## src/rtl/uart_tx_arbiter_if.sv

```systemverilog
// Requester / TX-core signal bundle for uart_tx_arbiter.
// The master modport is the arbiter; the slave modport is the client and TX-core side.
interface uart_tx_arbiter_if #(
  parameter int NUM_REQ = 4,
  parameter int DATA_W  = 8
);
  localparam int IW = $clog2(NUM_REQ);

  logic [NUM_REQ-1:0]        req_valid;
  logic [NUM_REQ*DATA_W-1:0] req_data;
  logic [NUM_REQ-1:0]        req_ack;
  logic                      tx_start;
  logic [DATA_W-1:0]         tx_data;
  logic                      tx_busy;
  logic                      tx_done;
  logic [IW-1:0]             grant_id;
  logic                      arb_busy;
  logic                      done_pulse;
  logic                      err_pulse;

  modport master (
    input  req_valid, req_data, tx_busy, tx_done,
    output req_ack, tx_start, tx_data, grant_id, arb_busy, done_pulse, err_pulse
  );

  modport slave (
    output req_valid, req_data, tx_busy, tx_done,
    input  req_ack, tx_start, tx_data, grant_id, arb_busy, done_pulse, err_pulse
  );
endinterface

```

## src/rtl/uart_tx_arbiter.sv

```systemverilog
// Round-robin arbiter sharing one UART TX core among NUM_REQ byte requesters.
// Optional START/BUSY watchdog enabled by defining UART_ARB_TIMEOUT_EN.
module uart_tx_arbiter #(
  parameter int NUM_REQ        = 4,
  parameter int DATA_W         = 8,
  parameter int TIMEOUT_CYCLES = 200000
) (
  input  logic               clk,
  input  logic               rst,
  uart_tx_arbiter_if.master  bus
);
  localparam int IW = $clog2(NUM_REQ);

  typedef enum logic [1:0] {IDLE, START, BUSY, DONE} state_t;

  state_t              state, state_nxt;
  logic [IW-1:0]       rr_ptr;
  logic [IW-1:0]       winner;
  logic                found;
  logic                armed;
  logic                timeout;
  logic [NUM_REQ-1:0]  ack_q;
  logic [DATA_W-1:0]   data_q;
  logic [IW-1:0]       grant_q;

  function automatic logic [IW-1:0] rr_index(input logic [IW-1:0] base, input int k);
    return IW'((int'(base) + k) % NUM_REQ);
  endfunction

  function automatic logic [IW-1:0] next_id(input logic [IW-1:0] id);
    return (id == IW'(NUM_REQ - 1)) ? '0 : id + 1'b1;
  endfunction

  // Scan from the farthest offset down so the closest requester to rr_ptr wins.
  always_comb begin
    // NOTE: every combinational output gets a default first, so no path can infer a latch.
    found  = 1'b0;
    winner = '0;
    for (int k = NUM_REQ - 1; k >= 0; k--) begin
      if (bus.req_valid[rr_index(rr_ptr, k)]) begin
        found  = 1'b1;
        winner = rr_index(rr_ptr, k);
      end
    end
  end

  always_comb begin
    state_nxt = state;
    case (state)
      IDLE:    if (found) state_nxt = START;
      START:   if (timeout) state_nxt = IDLE;
               else if (bus.tx_busy) state_nxt = BUSY;
      BUSY:    if (timeout) state_nxt = IDLE;
               else if (armed && bus.tx_done) state_nxt = DONE;
      DONE:    state_nxt = IDLE;
      default: state_nxt = IDLE;
    endcase
  end

  always_ff @(posedge clk) begin
    // NOTE: sequential state uses non-blocking assignments so every register samples pre-edge values.
    if (rst) begin
      state   <= IDLE;
      rr_ptr  <= '0;
      armed   <= 1'b0;
      ack_q   <= '0;
      data_q  <= '0;
      grant_q <= '0;
    end else begin
      state <= state_nxt;
      ack_q <= '0;
      if (state == IDLE && found) begin
        data_q  <= bus.req_data[int'(winner)*DATA_W +: DATA_W];
        grant_q <= winner;
        ack_q   <= NUM_REQ'(1) << winner;
      end
      // tx_done must be seen low inside BUSY before a high sample counts as completion.
      if (state != BUSY)    armed <= 1'b0;
      else if (!bus.tx_done) armed <= 1'b1;
      if (state == DONE || timeout) rr_ptr <= next_id(grant_q);
    end
  end

`ifdef UART_ARB_TIMEOUT_EN
  localparam int CW = $clog2(TIMEOUT_CYCLES);
  logic [CW-1:0] tmo_cnt;
  logic          err_q;

  always_ff @(posedge clk) begin
    if (rst) begin
      tmo_cnt <= '0;
      err_q   <= 1'b0;
    end else begin
      err_q <= timeout;
      if (state == IDLE) tmo_cnt <= '0;
      else if (state == START || state == BUSY) tmo_cnt <= tmo_cnt + 1'b1;
    end
  end

  assign timeout       = (state == START || state == BUSY) && (tmo_cnt == CW'(TIMEOUT_CYCLES - 1));
  assign bus.err_pulse = err_q;
`else
  assign timeout       = 1'b0;
  assign bus.err_pulse = 1'b0;
`endif

  assign bus.req_ack    = ack_q;
  assign bus.tx_data    = data_q;
  assign bus.grant_id   = grant_q;
  assign bus.tx_start   = (state == START);
  assign bus.arb_busy   = (state != IDLE);
  assign bus.done_pulse = (state == DONE);
endmodule

```

## src/flat_wrapper.sv

```systemverilog
// flat-port wrapper written by rule: the top's interface ports become plain ports
module uart_tx_arbiter_flat 
#(
  parameter int NUM_REQ        = 4,
  parameter int DATA_W         = 8,
  parameter int TIMEOUT_CYCLES = 200000
)
  (clk, rst, bus_req_valid, bus_req_data, bus_tx_busy, bus_tx_done, bus_req_ack, bus_tx_start, bus_tx_data, bus_grant_id, bus_arb_busy, bus_done_pulse, bus_err_pulse);
  uart_tx_arbiter_if #(.NUM_REQ(NUM_REQ), .DATA_W(DATA_W)) bus_i ();
  input  logic clk;
  input  logic rst;
  input wire logic [$bits(bus_i.req_valid)-1:0] bus_req_valid;
  input wire logic [$bits(bus_i.req_data)-1:0] bus_req_data;
  input wire logic [$bits(bus_i.tx_busy)-1:0] bus_tx_busy;
  input wire logic [$bits(bus_i.tx_done)-1:0] bus_tx_done;
  output wire logic [$bits(bus_i.req_ack)-1:0] bus_req_ack;
  output wire logic [$bits(bus_i.tx_start)-1:0] bus_tx_start;
  output wire logic [$bits(bus_i.tx_data)-1:0] bus_tx_data;
  output wire logic [$bits(bus_i.grant_id)-1:0] bus_grant_id;
  output wire logic [$bits(bus_i.arb_busy)-1:0] bus_arb_busy;
  output wire logic [$bits(bus_i.done_pulse)-1:0] bus_done_pulse;
  output wire logic [$bits(bus_i.err_pulse)-1:0] bus_err_pulse;
  assign bus_i.req_valid = bus_req_valid;
  assign bus_i.req_data = bus_req_data;
  assign bus_i.tx_busy = bus_tx_busy;
  assign bus_i.tx_done = bus_tx_done;
  assign bus_req_ack = bus_i.req_ack;
  assign bus_tx_start = bus_i.tx_start;
  assign bus_tx_data = bus_i.tx_data;
  assign bus_grant_id = bus_i.grant_id;
  assign bus_arb_busy = bus_i.arb_busy;
  assign bus_done_pulse = bus_i.done_pulse;
  assign bus_err_pulse = bus_i.err_pulse;
  uart_tx_arbiter #(.NUM_REQ(NUM_REQ), .DATA_W(DATA_W), .TIMEOUT_CYCLES(TIMEOUT_CYCLES)) u_core (.clk(clk), .rst(rst), .bus(bus_i));
endmodule
```

## config.mk

```make
export PLATFORM = asap7
export DESIGN_NAME = uart_tx_arbiter_flat
export DESIGN_NICKNAME = d
export VERILOG_FILES = /design/src/rtl/uart_tx_arbiter_if.sv /design/src/rtl/uart_tx_arbiter.sv /design/src/flat_wrapper.sv
export SDC_FILE = /design/constraint.sdc
export NUM_CORES = 1
export LEC_CHECK = 0
export ABC_CLOCK_PERIOD_IN_PS = 670
export BUFFER_PORTS_ARGS = -buffer_cell BUFx2_ASAP7_75t_R
export CAP_MARGIN = 30
export CORE_MARGIN = 2
export CORE_UTILIZATION = 51
export CORNER = TC
export DETAILED_ROUTE_END_ITERATION = 8
export HOLD_SLACK_MARGIN = 12.0
export PLACE_DENSITY = 0.84
export SYNTH_ARGS = -nofsm -noshare
export SYNTH_HDL_FRONTEND = slang
export SYNTH_SLANG_ARGS = --single-unit
```

## constraint.sdc

```tcl
# times in ps, capacitances in fF
create_clock -name clk -period 670 [get_ports clk]
set_clock_uncertainty 10 [all_clocks]
set_input_delay 100.5 -clock clk [delete_from_list [all_inputs] [get_ports clk]]
set_output_delay 100.5 -clock clk [all_outputs]
set_load 0.5 [all_outputs]
```

==> results of run 1 <==
[critical path: cells and delay by family (launching register included)]
kind	cells	cell delay, ps
buffers and inverters	1	23
AOI/OAI and AO/OA	4	178
and+or+nand+nor	1	55
DFF	1	70
[layer usage]
| metal | routed length [um] | up-vias | track usage (%) |
|---|---|---|---|
| M7 | 0 | - | 0 |
| M6 | 0 | 0 | 0 |
| M5 | 43 | 0 | 3.17 |
| M4 | 45 | 42 | 2.95 |
| M3 | 181 | 103 | 9.70 |
| M2 | 142 | 679 | 10.3 |
| M1 | - | 580 | - |
[final cells by class]
| class | instances | area share, % |
|---|---|---|
| Tie cell | 1 | 0.199 |
| Tap cell | 40 | 5.31 |
| Multi-Input combinational cell | 91 | 44.0 |
| Clock buffer | 4 | 1.92 |
| Timing Repair Buffer | 56 | 18.6 |
| Sequential cell | 19 | 25.2 |
| Inverter | 24 | 4.77 |
[flip-flops by register name, summed over array words and instances, names as in the netlist]
signal	cells
u_core.armed	1
u_core.bus.grant_id	2
u_core.bus.req_ack	4
u_core.bus.tx_data	8
u_core.rr_ptr	2
u_core.state	2
[per-stage QoR]
stage / total power (uW) / cells / hold slack (ps) / worst slack [ps] / utilization, %
2_1_floorplan: 64.2 / 141 / 57.2 / 360 / -
3_3_place_gp: 71.6 / 231 / 59.3 / 293 / 69.8
3_5_place_dp: 72.1 / 231 / 58.6 / 284 / 69.8
4_1_cts: 92.8 / 235 / 47.2 / 331 / 71.1
5_1_grt: 95.3 / 235 / 46.7 / 322 / 71.1
6_report: 92.3 / 235 / 48.4 / 333 / 71.1
[kinds of logic after synthesis]
group / synth area share (%)
simple gates: 28.2
xor+xnor: 0.939
flops: 32.4
compound gates: 27.6
other cells: 0.256
buf+inv: 10.7
[worst paths after layout]
path	start	end	slack (ps)	cells after the start
max	u_core.rr_ptr[1]$_SDFFE_PP0P_	u_core.bus.tx_data[6]$_SDFFE_PP0P_	333	6
min	rst	u_core.state[0]$_SDFFE_PP0P_	48	2
max reg2reg	u_core.rr_ptr[1]$_SDFFE_PP0P_	u_core.bus.tx_data[6]$_SDFFE_PP0P_	333	6
min reg2reg	u_core.bus.tx_data[0]$_SDFFE_PP0P_	u_core.bus.tx_data[0]$_SDFFE_PP0P_	58	2
[report_power, final]
part           switching [uW]  internal (uW)
combinational            12.0           17.5
sequential               2.30           38.5
clock                    11.1           10.9
[layout by cell type (no fill, tap or decap), types with 2 or more instances in the layout]
cell and instances:
BUFx2 59, INVx1 24, AND2x2 23, DFFHQNx1 19
AO21x1 13, OA21x2 9, AND2x4 7, AND3x1 6
AO221x2 6, NAND2x1 5, OA211x2 5, OR3x1 3
AO21x2 2, AO221x1 2
==> run metrics, run 1 <==
Antenna Violating Nets Remaining=0; final hold violations=0; dpl cell area=21.6 um^2; arrival time at the worst endpoint=375 ps; fmax=2970 MHz; Initial Util=55.3%; Post-Syn Instances=141; HP Class=in -> reg; Area Overhead vs Synth=28.7%; synth cell count leaders=INVx1 (24), AND2x2 (23), DFFHQNx1 (19); Worst-path clk slew=33 ps; Main synth FF type=DFFHQNx1; via/cell ratio=5.97; Tightest Pin Transition=197 ps; Synth area leader=DFFHQNx1; CTS Sinks=19; CP Capture Type=register; die boundary height=9.79 um; max_cap viols=0; DR pass1 iterations=4; final wirelength=413 um; Post-Syn Nets=181; CTS tree=done; global route overflow=0; post-route cell area=22.0 um^2; Core ar.=30.9 um^2; Synth cell types=27; vias in the first global route=1374; share of cells above drive strength 1=59.0%; Avg Cell Area, Syn=0.121 um^2; post-synth top area share=32.4%; Seq cells post-synth=19; Die W=9.79 um; Rows=20; Port Buffers=56; final setup fails=0; crit-path max FO=18; full die area=95.8 um^2; hold buffers post-CTS=0; first-pass GRT wire length=659 um; Setup Buffers After CTS=0; total number of vias=1404; final critical-path share of the clock period=50.3%; Multi-input gate area=9.68 um^2; Post-synth ARST share=0%; drt drc=0; NumNets Final=236; count of pins over their slew limit=0; Pleak=0.0196 uW; Root Buffer=BUFx2; IO Pins=58; Power Dens Cells=4200 nW/um^2; clock insertion delay at the later pin of the skew report=47 ps; Syn. warnings=1; GP Congestion=0.495; hpwl dp=352 um; wire length per cell=1.76 um; Crit-path slowest cell=AOI221x1; Worst EP required=708 ps; setup TNS=0 ps; Ant. Diodes=0; Worst VDD drop=2.57 mV; htree depth=1; largest cells by area after synthesis=DFFHQNx1 (32%), AND2x2 (12%), AO21x1 (6.7%); sequential area share after synthesis=32.4%; Fill cells=177; crit path kind=reg -> reg; post-layout min period=337 ps; count leader, synth=INVx1; largest net degree at the start of global routing=19; post-CTS sizing=0; gr usage total=5.28%; Slew headroom=38.5%; Worst setup SP type=register; CTS Buf Count=3; CP Cell Sequence=INVx1 > AO21x2 > AOI221x1 > AND2x2 > OA21x2 > AO221x2; status=completed; FF/Latch Area=5.54 um^2; crit-path max cell delay=94 ps; RSZ-0062 raised after global routing=false; 1st-iter DRT viols=33; Longest Clk Path Bufs=2; post-synthesis instance area=17.1 um^2
Note: power is estimated with default switching activity, not from simulation.
==> inputs of run 2 (changes only) <==
--- a/config.mk
+++ b/config.mk
@@ -5,15 +5,15 @@
 export SDC_FILE = /design/constraint.sdc
 export NUM_CORES = 1
 export LEC_CHECK = 0
-export ABC_CLOCK_PERIOD_IN_PS = 670
+export ABC_CLOCK_PERIOD_IN_PS = 290
 export BUFFER_PORTS_ARGS = -buffer_cell BUFx2_ASAP7_75t_R
 export CAP_MARGIN = 30
 export CORE_MARGIN = 2
-export CORE_UTILIZATION = 51
+export CORE_UTILIZATION = 44
 export CORNER = TC
 export DETAILED_ROUTE_END_ITERATION = 8
 export HOLD_SLACK_MARGIN = 12.0
-export PLACE_DENSITY = 0.84
+export PLACE_DENSITY = 0.77
 export SYNTH_ARGS = -nofsm -noshare
 export SYNTH_HDL_FRONTEND = slang
 export SYNTH_SLANG_ARGS = --single-unit
==> constraint.sdc (replaced) <==
# times in ps, capacitances in fF
create_clock -name clk -period 290 [get_ports clk]
set_clock_uncertainty 10 [all_clocks]
set_input_delay 43.5 -clock clk [delete_from_list [all_inputs] [get_ports clk]]
set_output_delay 43.5 -clock clk [all_outputs]
set_load 0.5 [all_outputs]
==> run 2 against run 1 <==
  * Sequential share of layout area shrank 0.96 points
  * Critical endpoint is now u_core.bus.tx_data[4]$_SDFFE_PP0P_
  * Die area up 9.3%
  * Non-clock buffer count is 8 higher
  * Sequential power rose by 130%
  * Register-to-register slack got worse by 320 ps
  * Maximum frequency grew 22%
==> run metrics, run 2 (synthesis gave the netlist of run 1 again) <==
share of cells above drive strength 1=60.6% (+1.6 points); DR pass1 iterations=3 (-1); wire length per cell=1.71 um (-2.6%); vias in the first global route=1433 (+4.3%); GR Util M2=9.45% (-0.83 points); M2 wire length=155 um (+9.2%); Die W=10.2 um (+4.5%); Longest Clk Path Bufs=2 (unchanged); most common cell after layout, fill and taps aside=BUFx2; arrival time at the worst endpoint=314 ps (-61 ps); Power Dens Cells=9510 nW/um^2 (+130%); Worst setup SP type=register; Layout Utilization=62.5% (-8.6 points); CTS tree=done; crit-path max cell delay=71 ps (-23 ps); M4 Use GR=2.11% (-0.84 points); Rows=22 (+10%); final setup fails=0 (unchanged); die boundary height=10.2 um (+4.5%); post-CTS sizing=0 (unchanged); htree depth=1 (unchanged); max reg flops=8 (unchanged); GRT Max-Usage Layer=M3; largest net degree at the start of global routing=19 (unchanged); Pleak=0.0207 uW (+5.3%); post-layout min period=277 ps (-59.8 ps); RSZ-0062 raised after global routing=false; setup TNS=0 ps (unchanged); global route overflow=0 (unchanged); first-pass GRT wire length=653 um (-0.91%); final critical-path share of the clock period=95.5% (+45 points); most frequent cells in the layout=BUFx2 (63), INVx1 (24), AND2x2 (23), DFFHQNx1 (19), AO21x1 (13); post-route cell area=22.9 um^2 (+4.0%); M3 Usage GRT=9.84% (+0.14 points); Worst-path clk slew=37 ps (+3 ps); total number of vias=1446 (+3.0%); CTS Buf Count=3 (unchanged); HP Class=in -> reg; crit path kind=reg -> reg; crit-path max FO=17 (-1); Crit-path slowest cell=DFFHQNx1; gr usage total=4.91% (-0.38 points); count of pins over their slew limit=0 (unchanged); Tightest Pin Transition=45.7 ps (-151 ps); Place WS=17.6 ps (-267 ps); fmax=3610 MHz (+22%); hpwl dp=357 um (+1.2%); CP Capture Type=register; M4 WL=36 um (-20%); Area Overhead vs Synth=33.8%; clock insertion delay at the later pin of the skew report=47 ps (about the same); Antenna Violating Nets Remaining=0 (unchanged); full die area=105 um^2 (+9.3%); GP Congestion=0.532 (+7.5%); final hold violations=0 (unchanged); Slew headroom=85.7% (+47 points); NumNets Final=244 (+3.4%); Core ar.=36.6 um^2 (+18%); Initial Util=46.7% (-8.6 points); WL M3=192 um (+6.1%); max_cap viols=0 (unchanged); CP Cell Sequence=AND2x2 > AO21x2 > AO221x1 > BUFx6f > AND4x1 > AO21x1 > AO222x2; Port Buffers=56 (unchanged); dpl cell area=22.1 um^2 (+2.7%); Ant. Diodes=0 (unchanged); status=completed; drt drc=0 (unchanged); via/cell ratio=5.85 (-2.0%); final wirelength=423 um (+2.4%); CTS Sinks=19 (unchanged); Root Buffer=BUFx2; fin worst setup slack=13.0 ps (-320 ps); Worst EP required=327 ps (-381 ps); IO Pins=58 (unchanged); Pwr Total=217 uW (+140%); Worst VDD drop=2.85 mV (+11%); 1st-iter DRT viols=33 (unchanged)
==> run 2: changes by cell type in the layout (fill, tap and decap cells not counted), sizes merged <==
cell	before	now
BUF	60	68
==> run 2: per-stage QoR <==
stage                     instances  hold WS, ps
after floorplan                 141         28.2
after global placement          239         46.6
after detailed placement        239         47.3
after CTS                       247         18.6
after global routing            247         15.7
final                           247         18.8
==> run 2: metal layers <==
metal / vias to the layer above / part of all wire [%]
M7: - / 0
M6: 0 / 0
M5: 0 / 9.2
M4: 37 / 8.5
M3: 84 / 45
M2: 729 / 37
M1: 596 / -
==> run 2: area by class of cell <==
type	instances	area (um^2)
Clock buffer	4	0.423
Tap cell	44	1.28
Timing Repair Buffer	64	4.84
Multi-Input combinational cell	91	9.68
Fill cell	195	13.7
Tie cell	1	0.0437
Sequential cell	19	5.54
Inverter	24	1.05
==> run 2: final timing paths <==
kind                                                          from                                 end  slack [ps]  cells after the start
worst max register to register       u_core.rr_ptr[1]$_SDFFE_PP0P_  u_core.bus.tx_data[4]$_SDFFE_PP0P_          13                      7
worst min-delay path                                   bus_tx_done           u_core.armed$_SDFFE_PP0N_          19                      3
worst max-delay path                 u_core.rr_ptr[1]$_SDFFE_PP0P_  u_core.bus.tx_data[4]$_SDFFE_PP0P_          13                      7
worst min register to register  u_core.bus.tx_data[0]$_SDFFE_PP0P_  u_core.bus.tx_data[0]$_SDFFE_PP0P_          59                      2
==> run 2: power breakdown <==
group          total (uW)  switching [uW]  internal (uW)
Clock                50.9            25.8           25.1
Combinational        74.1            30.4           43.6
Sequential           92.4            3.56           88.8
Total                 217            59.8            158
==> run 2: repair_timing <==
item | CTS | global route
hold buffers | 4 | 0
setup buffers | 0 | 0
endpoints found under the hold margin | 2 | 0
==> run 2: critical path, delay by kind of cell, from the launching register on <==
family	cells	cell delay, ps
AOI/OAI and AO/OA	4	117
DFF	1	71
and+or+nand+nor	2	51
buffers and inverters	1	25
==> inputs of run 3 (changes only) <==
--- a/config.mk
+++ b/config.mk
@@ -5,15 +5,15 @@
 export SDC_FILE = /design/constraint.sdc
 export NUM_CORES = 1
 export LEC_CHECK = 0
-export ABC_CLOCK_PERIOD_IN_PS = 290
+export ABC_CLOCK_PERIOD_IN_PS = 300
 export BUFFER_PORTS_ARGS = -buffer_cell BUFx2_ASAP7_75t_R
 export CAP_MARGIN = 30
 export CORE_MARGIN = 2
-export CORE_UTILIZATION = 44
+export CORE_UTILIZATION = 49
 export CORNER = TC
 export DETAILED_ROUTE_END_ITERATION = 8
 export HOLD_SLACK_MARGIN = 12.0
-export PLACE_DENSITY = 0.77
+export PLACE_DENSITY = 0.82
 export SYNTH_ARGS = -nofsm -noshare
 export SYNTH_HDL_FRONTEND = slang
 export SYNTH_SLANG_ARGS = --single-unit
==> constraint.sdc (replaced) <==
# times in ps, capacitances in fF
create_clock -name clk -period 300 [get_ports clk]
set_clock_uncertainty 10 [all_clocks]
set_input_delay 45 -clock clk [delete_from_list [all_inputs] [get_ports clk]]
set_output_delay 45 -clock clk [all_outputs]
set_load 0.5 [all_outputs]
==> run 3 against run 2 <==
  * Non-clock buffer count is the same
  * Total power fell by 3.8%
  * Sequential power is 3.4% lower
  * Critical path depth unchanged
  * Clock-buffer cell count stayed put
  * Register-to-register slack improved by 9 ps
  * Cell area down 0.51%
  * Global-route usage is 0.29 points higher
  * Critical path type unchanged
  * Critical endpoint is now u_core.bus.tx_data[1]$_SDFFE_PP0P_
==> run metrics, run 3 (synthesis gave the netlist of run 1 again) <==
status=completed; CTS Buf Count=3 (unchanged); final critical-path share of the clock period=92.6% (-2.9 points); Port Buffers=56 (unchanged); Comb power frac=34.3% (+0.2 points); post-layout min period=278 ps (+0.796 ps); Slew headroom=84.7% (-1.0 points); Power Dens Cells=9190 nW/um^2 (-3.3%); Die W=9.91 um (-3.2%); htree depth=1 (unchanged); post-CTS sizing=0 (unchanged); Rows=21 (-4.5%); Flop pwr share=42.7% (+0.2 points); CTS Sinks=19 (unchanged); count of pins over their slew limit=0 (unchanged); fmax=3600 MHz (-0.29%); Inst Count DP=237 (-0.84%); Multi-input gate area=9.68 um^2 (unchanged); full die area=98.1 um^2 (-6.3%); final hold violations=0 (unchanged); Worst-path clk slew=35 ps (-2 ps); Cell Int Power=152 uW (-3.6%); GP Congestion=0.511 (-3.9%); Area Overhead vs Synth=33.1%; Root Buffer=BUFx2; largest net degree at the start of global routing=19 (unchanged); final wirelength=429 um (+1.4%); drt drc=0 (unchanged); IO Pins=58 (unchanged); crit path kind=reg -> reg; Initial Util=51.7% (+4.9 points); crit-path max FO=17 (unchanged); hpwl dp=363 um (+1.9%); gr usage total=5.19% (+0.29 points); share of cells above drive strength 1=60.6% (unchanged); global route overflow=0 (unchanged); DR pass1 iterations=3 (unchanged); die boundary height=9.91 um (-3.2%); clock insertion delay at the later pin of the skew report=46 ps (about the same); Pleak=0.0206 uW (-0.57%); max_cap viols=0 (unchanged); RSZ-0062 raised after global routing=false; setup TNS=0 ps (unchanged); total number of vias=1460 (+0.97%); arrival time at the worst endpoint=314 ps (about the same); 1st-iter DRT viols=25 (-24%); worst hold slack=21.0 ps (+2.12 ps); via/cell ratio=5.96 (+1.8%); Fill cells=200 (+2.6%); CP Capture Type=register; sw frac=27.3% (-0.20 points); Tightest Pin Transition=49.0 ps (+3.27 ps); most frequent cells in the layout=BUFx2 (63), INVx1 (24), AND2x2 (23), DFFHQNx1 (19), AO21x1 (13); Worst EP required=336 ps (+9 ps); final setup fails=0 (unchanged); NumNets Final=244 (unchanged); Cell Count, Final, Fillers Out=245 (-0.81%); HP Class=in -> reg; Longest Clk Path Bufs=2 (unchanged); Core ar.=33.1 um^2 (-9.6%); Ant. Diodes=0 (unchanged); wire length per cell=1.75 um (+2.2%); vias in the first global route=1434 (+0.070%); max reg flops=8 (unchanged); Clk pwr share=22.9% (-0.5 points); NetSw=57.0 uW (-4.5%); Worst setup SP type=register; Antenna Violating Nets Remaining=0 (unchanged); first-pass GRT wire length=662 um (+1.4%); Worst VDD drop=7.61 mV (+170%); FF/Latch Area=5.54 um^2 (unchanged); most common cell after layout, fill and taps aside=BUFx2; Layout Utilization=68.8% (+6.3 points); Pwr Total=209 uW (-3.8%); CTS tree=done
## run 3: cell type report
| class | count | area share (%) |
|---|---|---|
| Timing Repair Buffer | 64 | 21.0 |
| Tap cell | 42 | 5.38 |
| Clock buffer | 4 | 1.86 |
| Tie cell | 1 | 0.192 |
| Multi-Input combinational cell | 91 | 42.6 |
| Inverter | 24 | 4.62 |
| Sequential cell | 19 | 24.4 |
## run 3: critical path: stages (launching register included)
cell,delay [ps]
DFFHQNx1,71
AND2x2,31
AO21x2,27
AO221x1,31
BUFx6f,25
AND2x2,23
OA21x2,23
AO221x2,35
## run 3: final timing paths
path / startpoint / endpoint / slack [ps] / depth (start not counted)
min reg2reg: u_core.bus.tx_data[0]$_SDFFE_PP0P_ / u_core.bus.tx_data[0]$_SDFFE_PP0P_ / 59 / 2
min: bus_tx_done / u_core.armed$_SDFFE_PP0N_ / 21 / 3
max reg2reg: u_core.rr_ptr[1]$_SDFFE_PP0P_ / u_core.bus.tx_data[1]$_SDFFE_PP0P_ / 22 / 7
max: u_core.rr_ptr[1]$_SDFFE_PP0P_ / u_core.bus.tx_data[1]$_SDFFE_PP0P_ / 22 / 7
## run 3: power groups by stage
stage / clock (uW) / sequential [uW] / combinational [uW]
floorplan: 0 / 92.0 / 51.3
global placement: 0 / 92.6 / 69.7
detailed placement: 0 / 92.7 / 70.9
CTS: 47.9 / 89.3 / 72.1
global route: 49.8 / 89.7 / 75.6
finish: 47.9 / 89.3 / 71.8
## run 3: per-layer routing
| metal | up-vias | routed length [um] | global-route usage (%) |
|---|---|---|---|
| M1 | 596 | - | - |
| M2 | 741 | 159 | 10.2 |
| M3 | 84 | 196 | 10.2 |
| M4 | 39 | 32 | 2.17 |
| M5 | 0 | 40 | 2.96 |
| M6 | 0 | 0 | 0 |
| M7 | - | 0 | 0 |
## run 3: repair_timing
item / in CTS / in global routing
hold buffers: 3 / 1
setup buffers: 0 / 0
hold endpoints to repair: 1 / 1
## run 3: metrics by stage
step	area (um^2)	setup WS [ps]
after floorplan	17.1	18.4
after global placement	22.0	28.3
after detailed placement	22.0	25.3
after CTS	22.7	23.8
after global routing	22.7	16.8
final	22.7	22.2
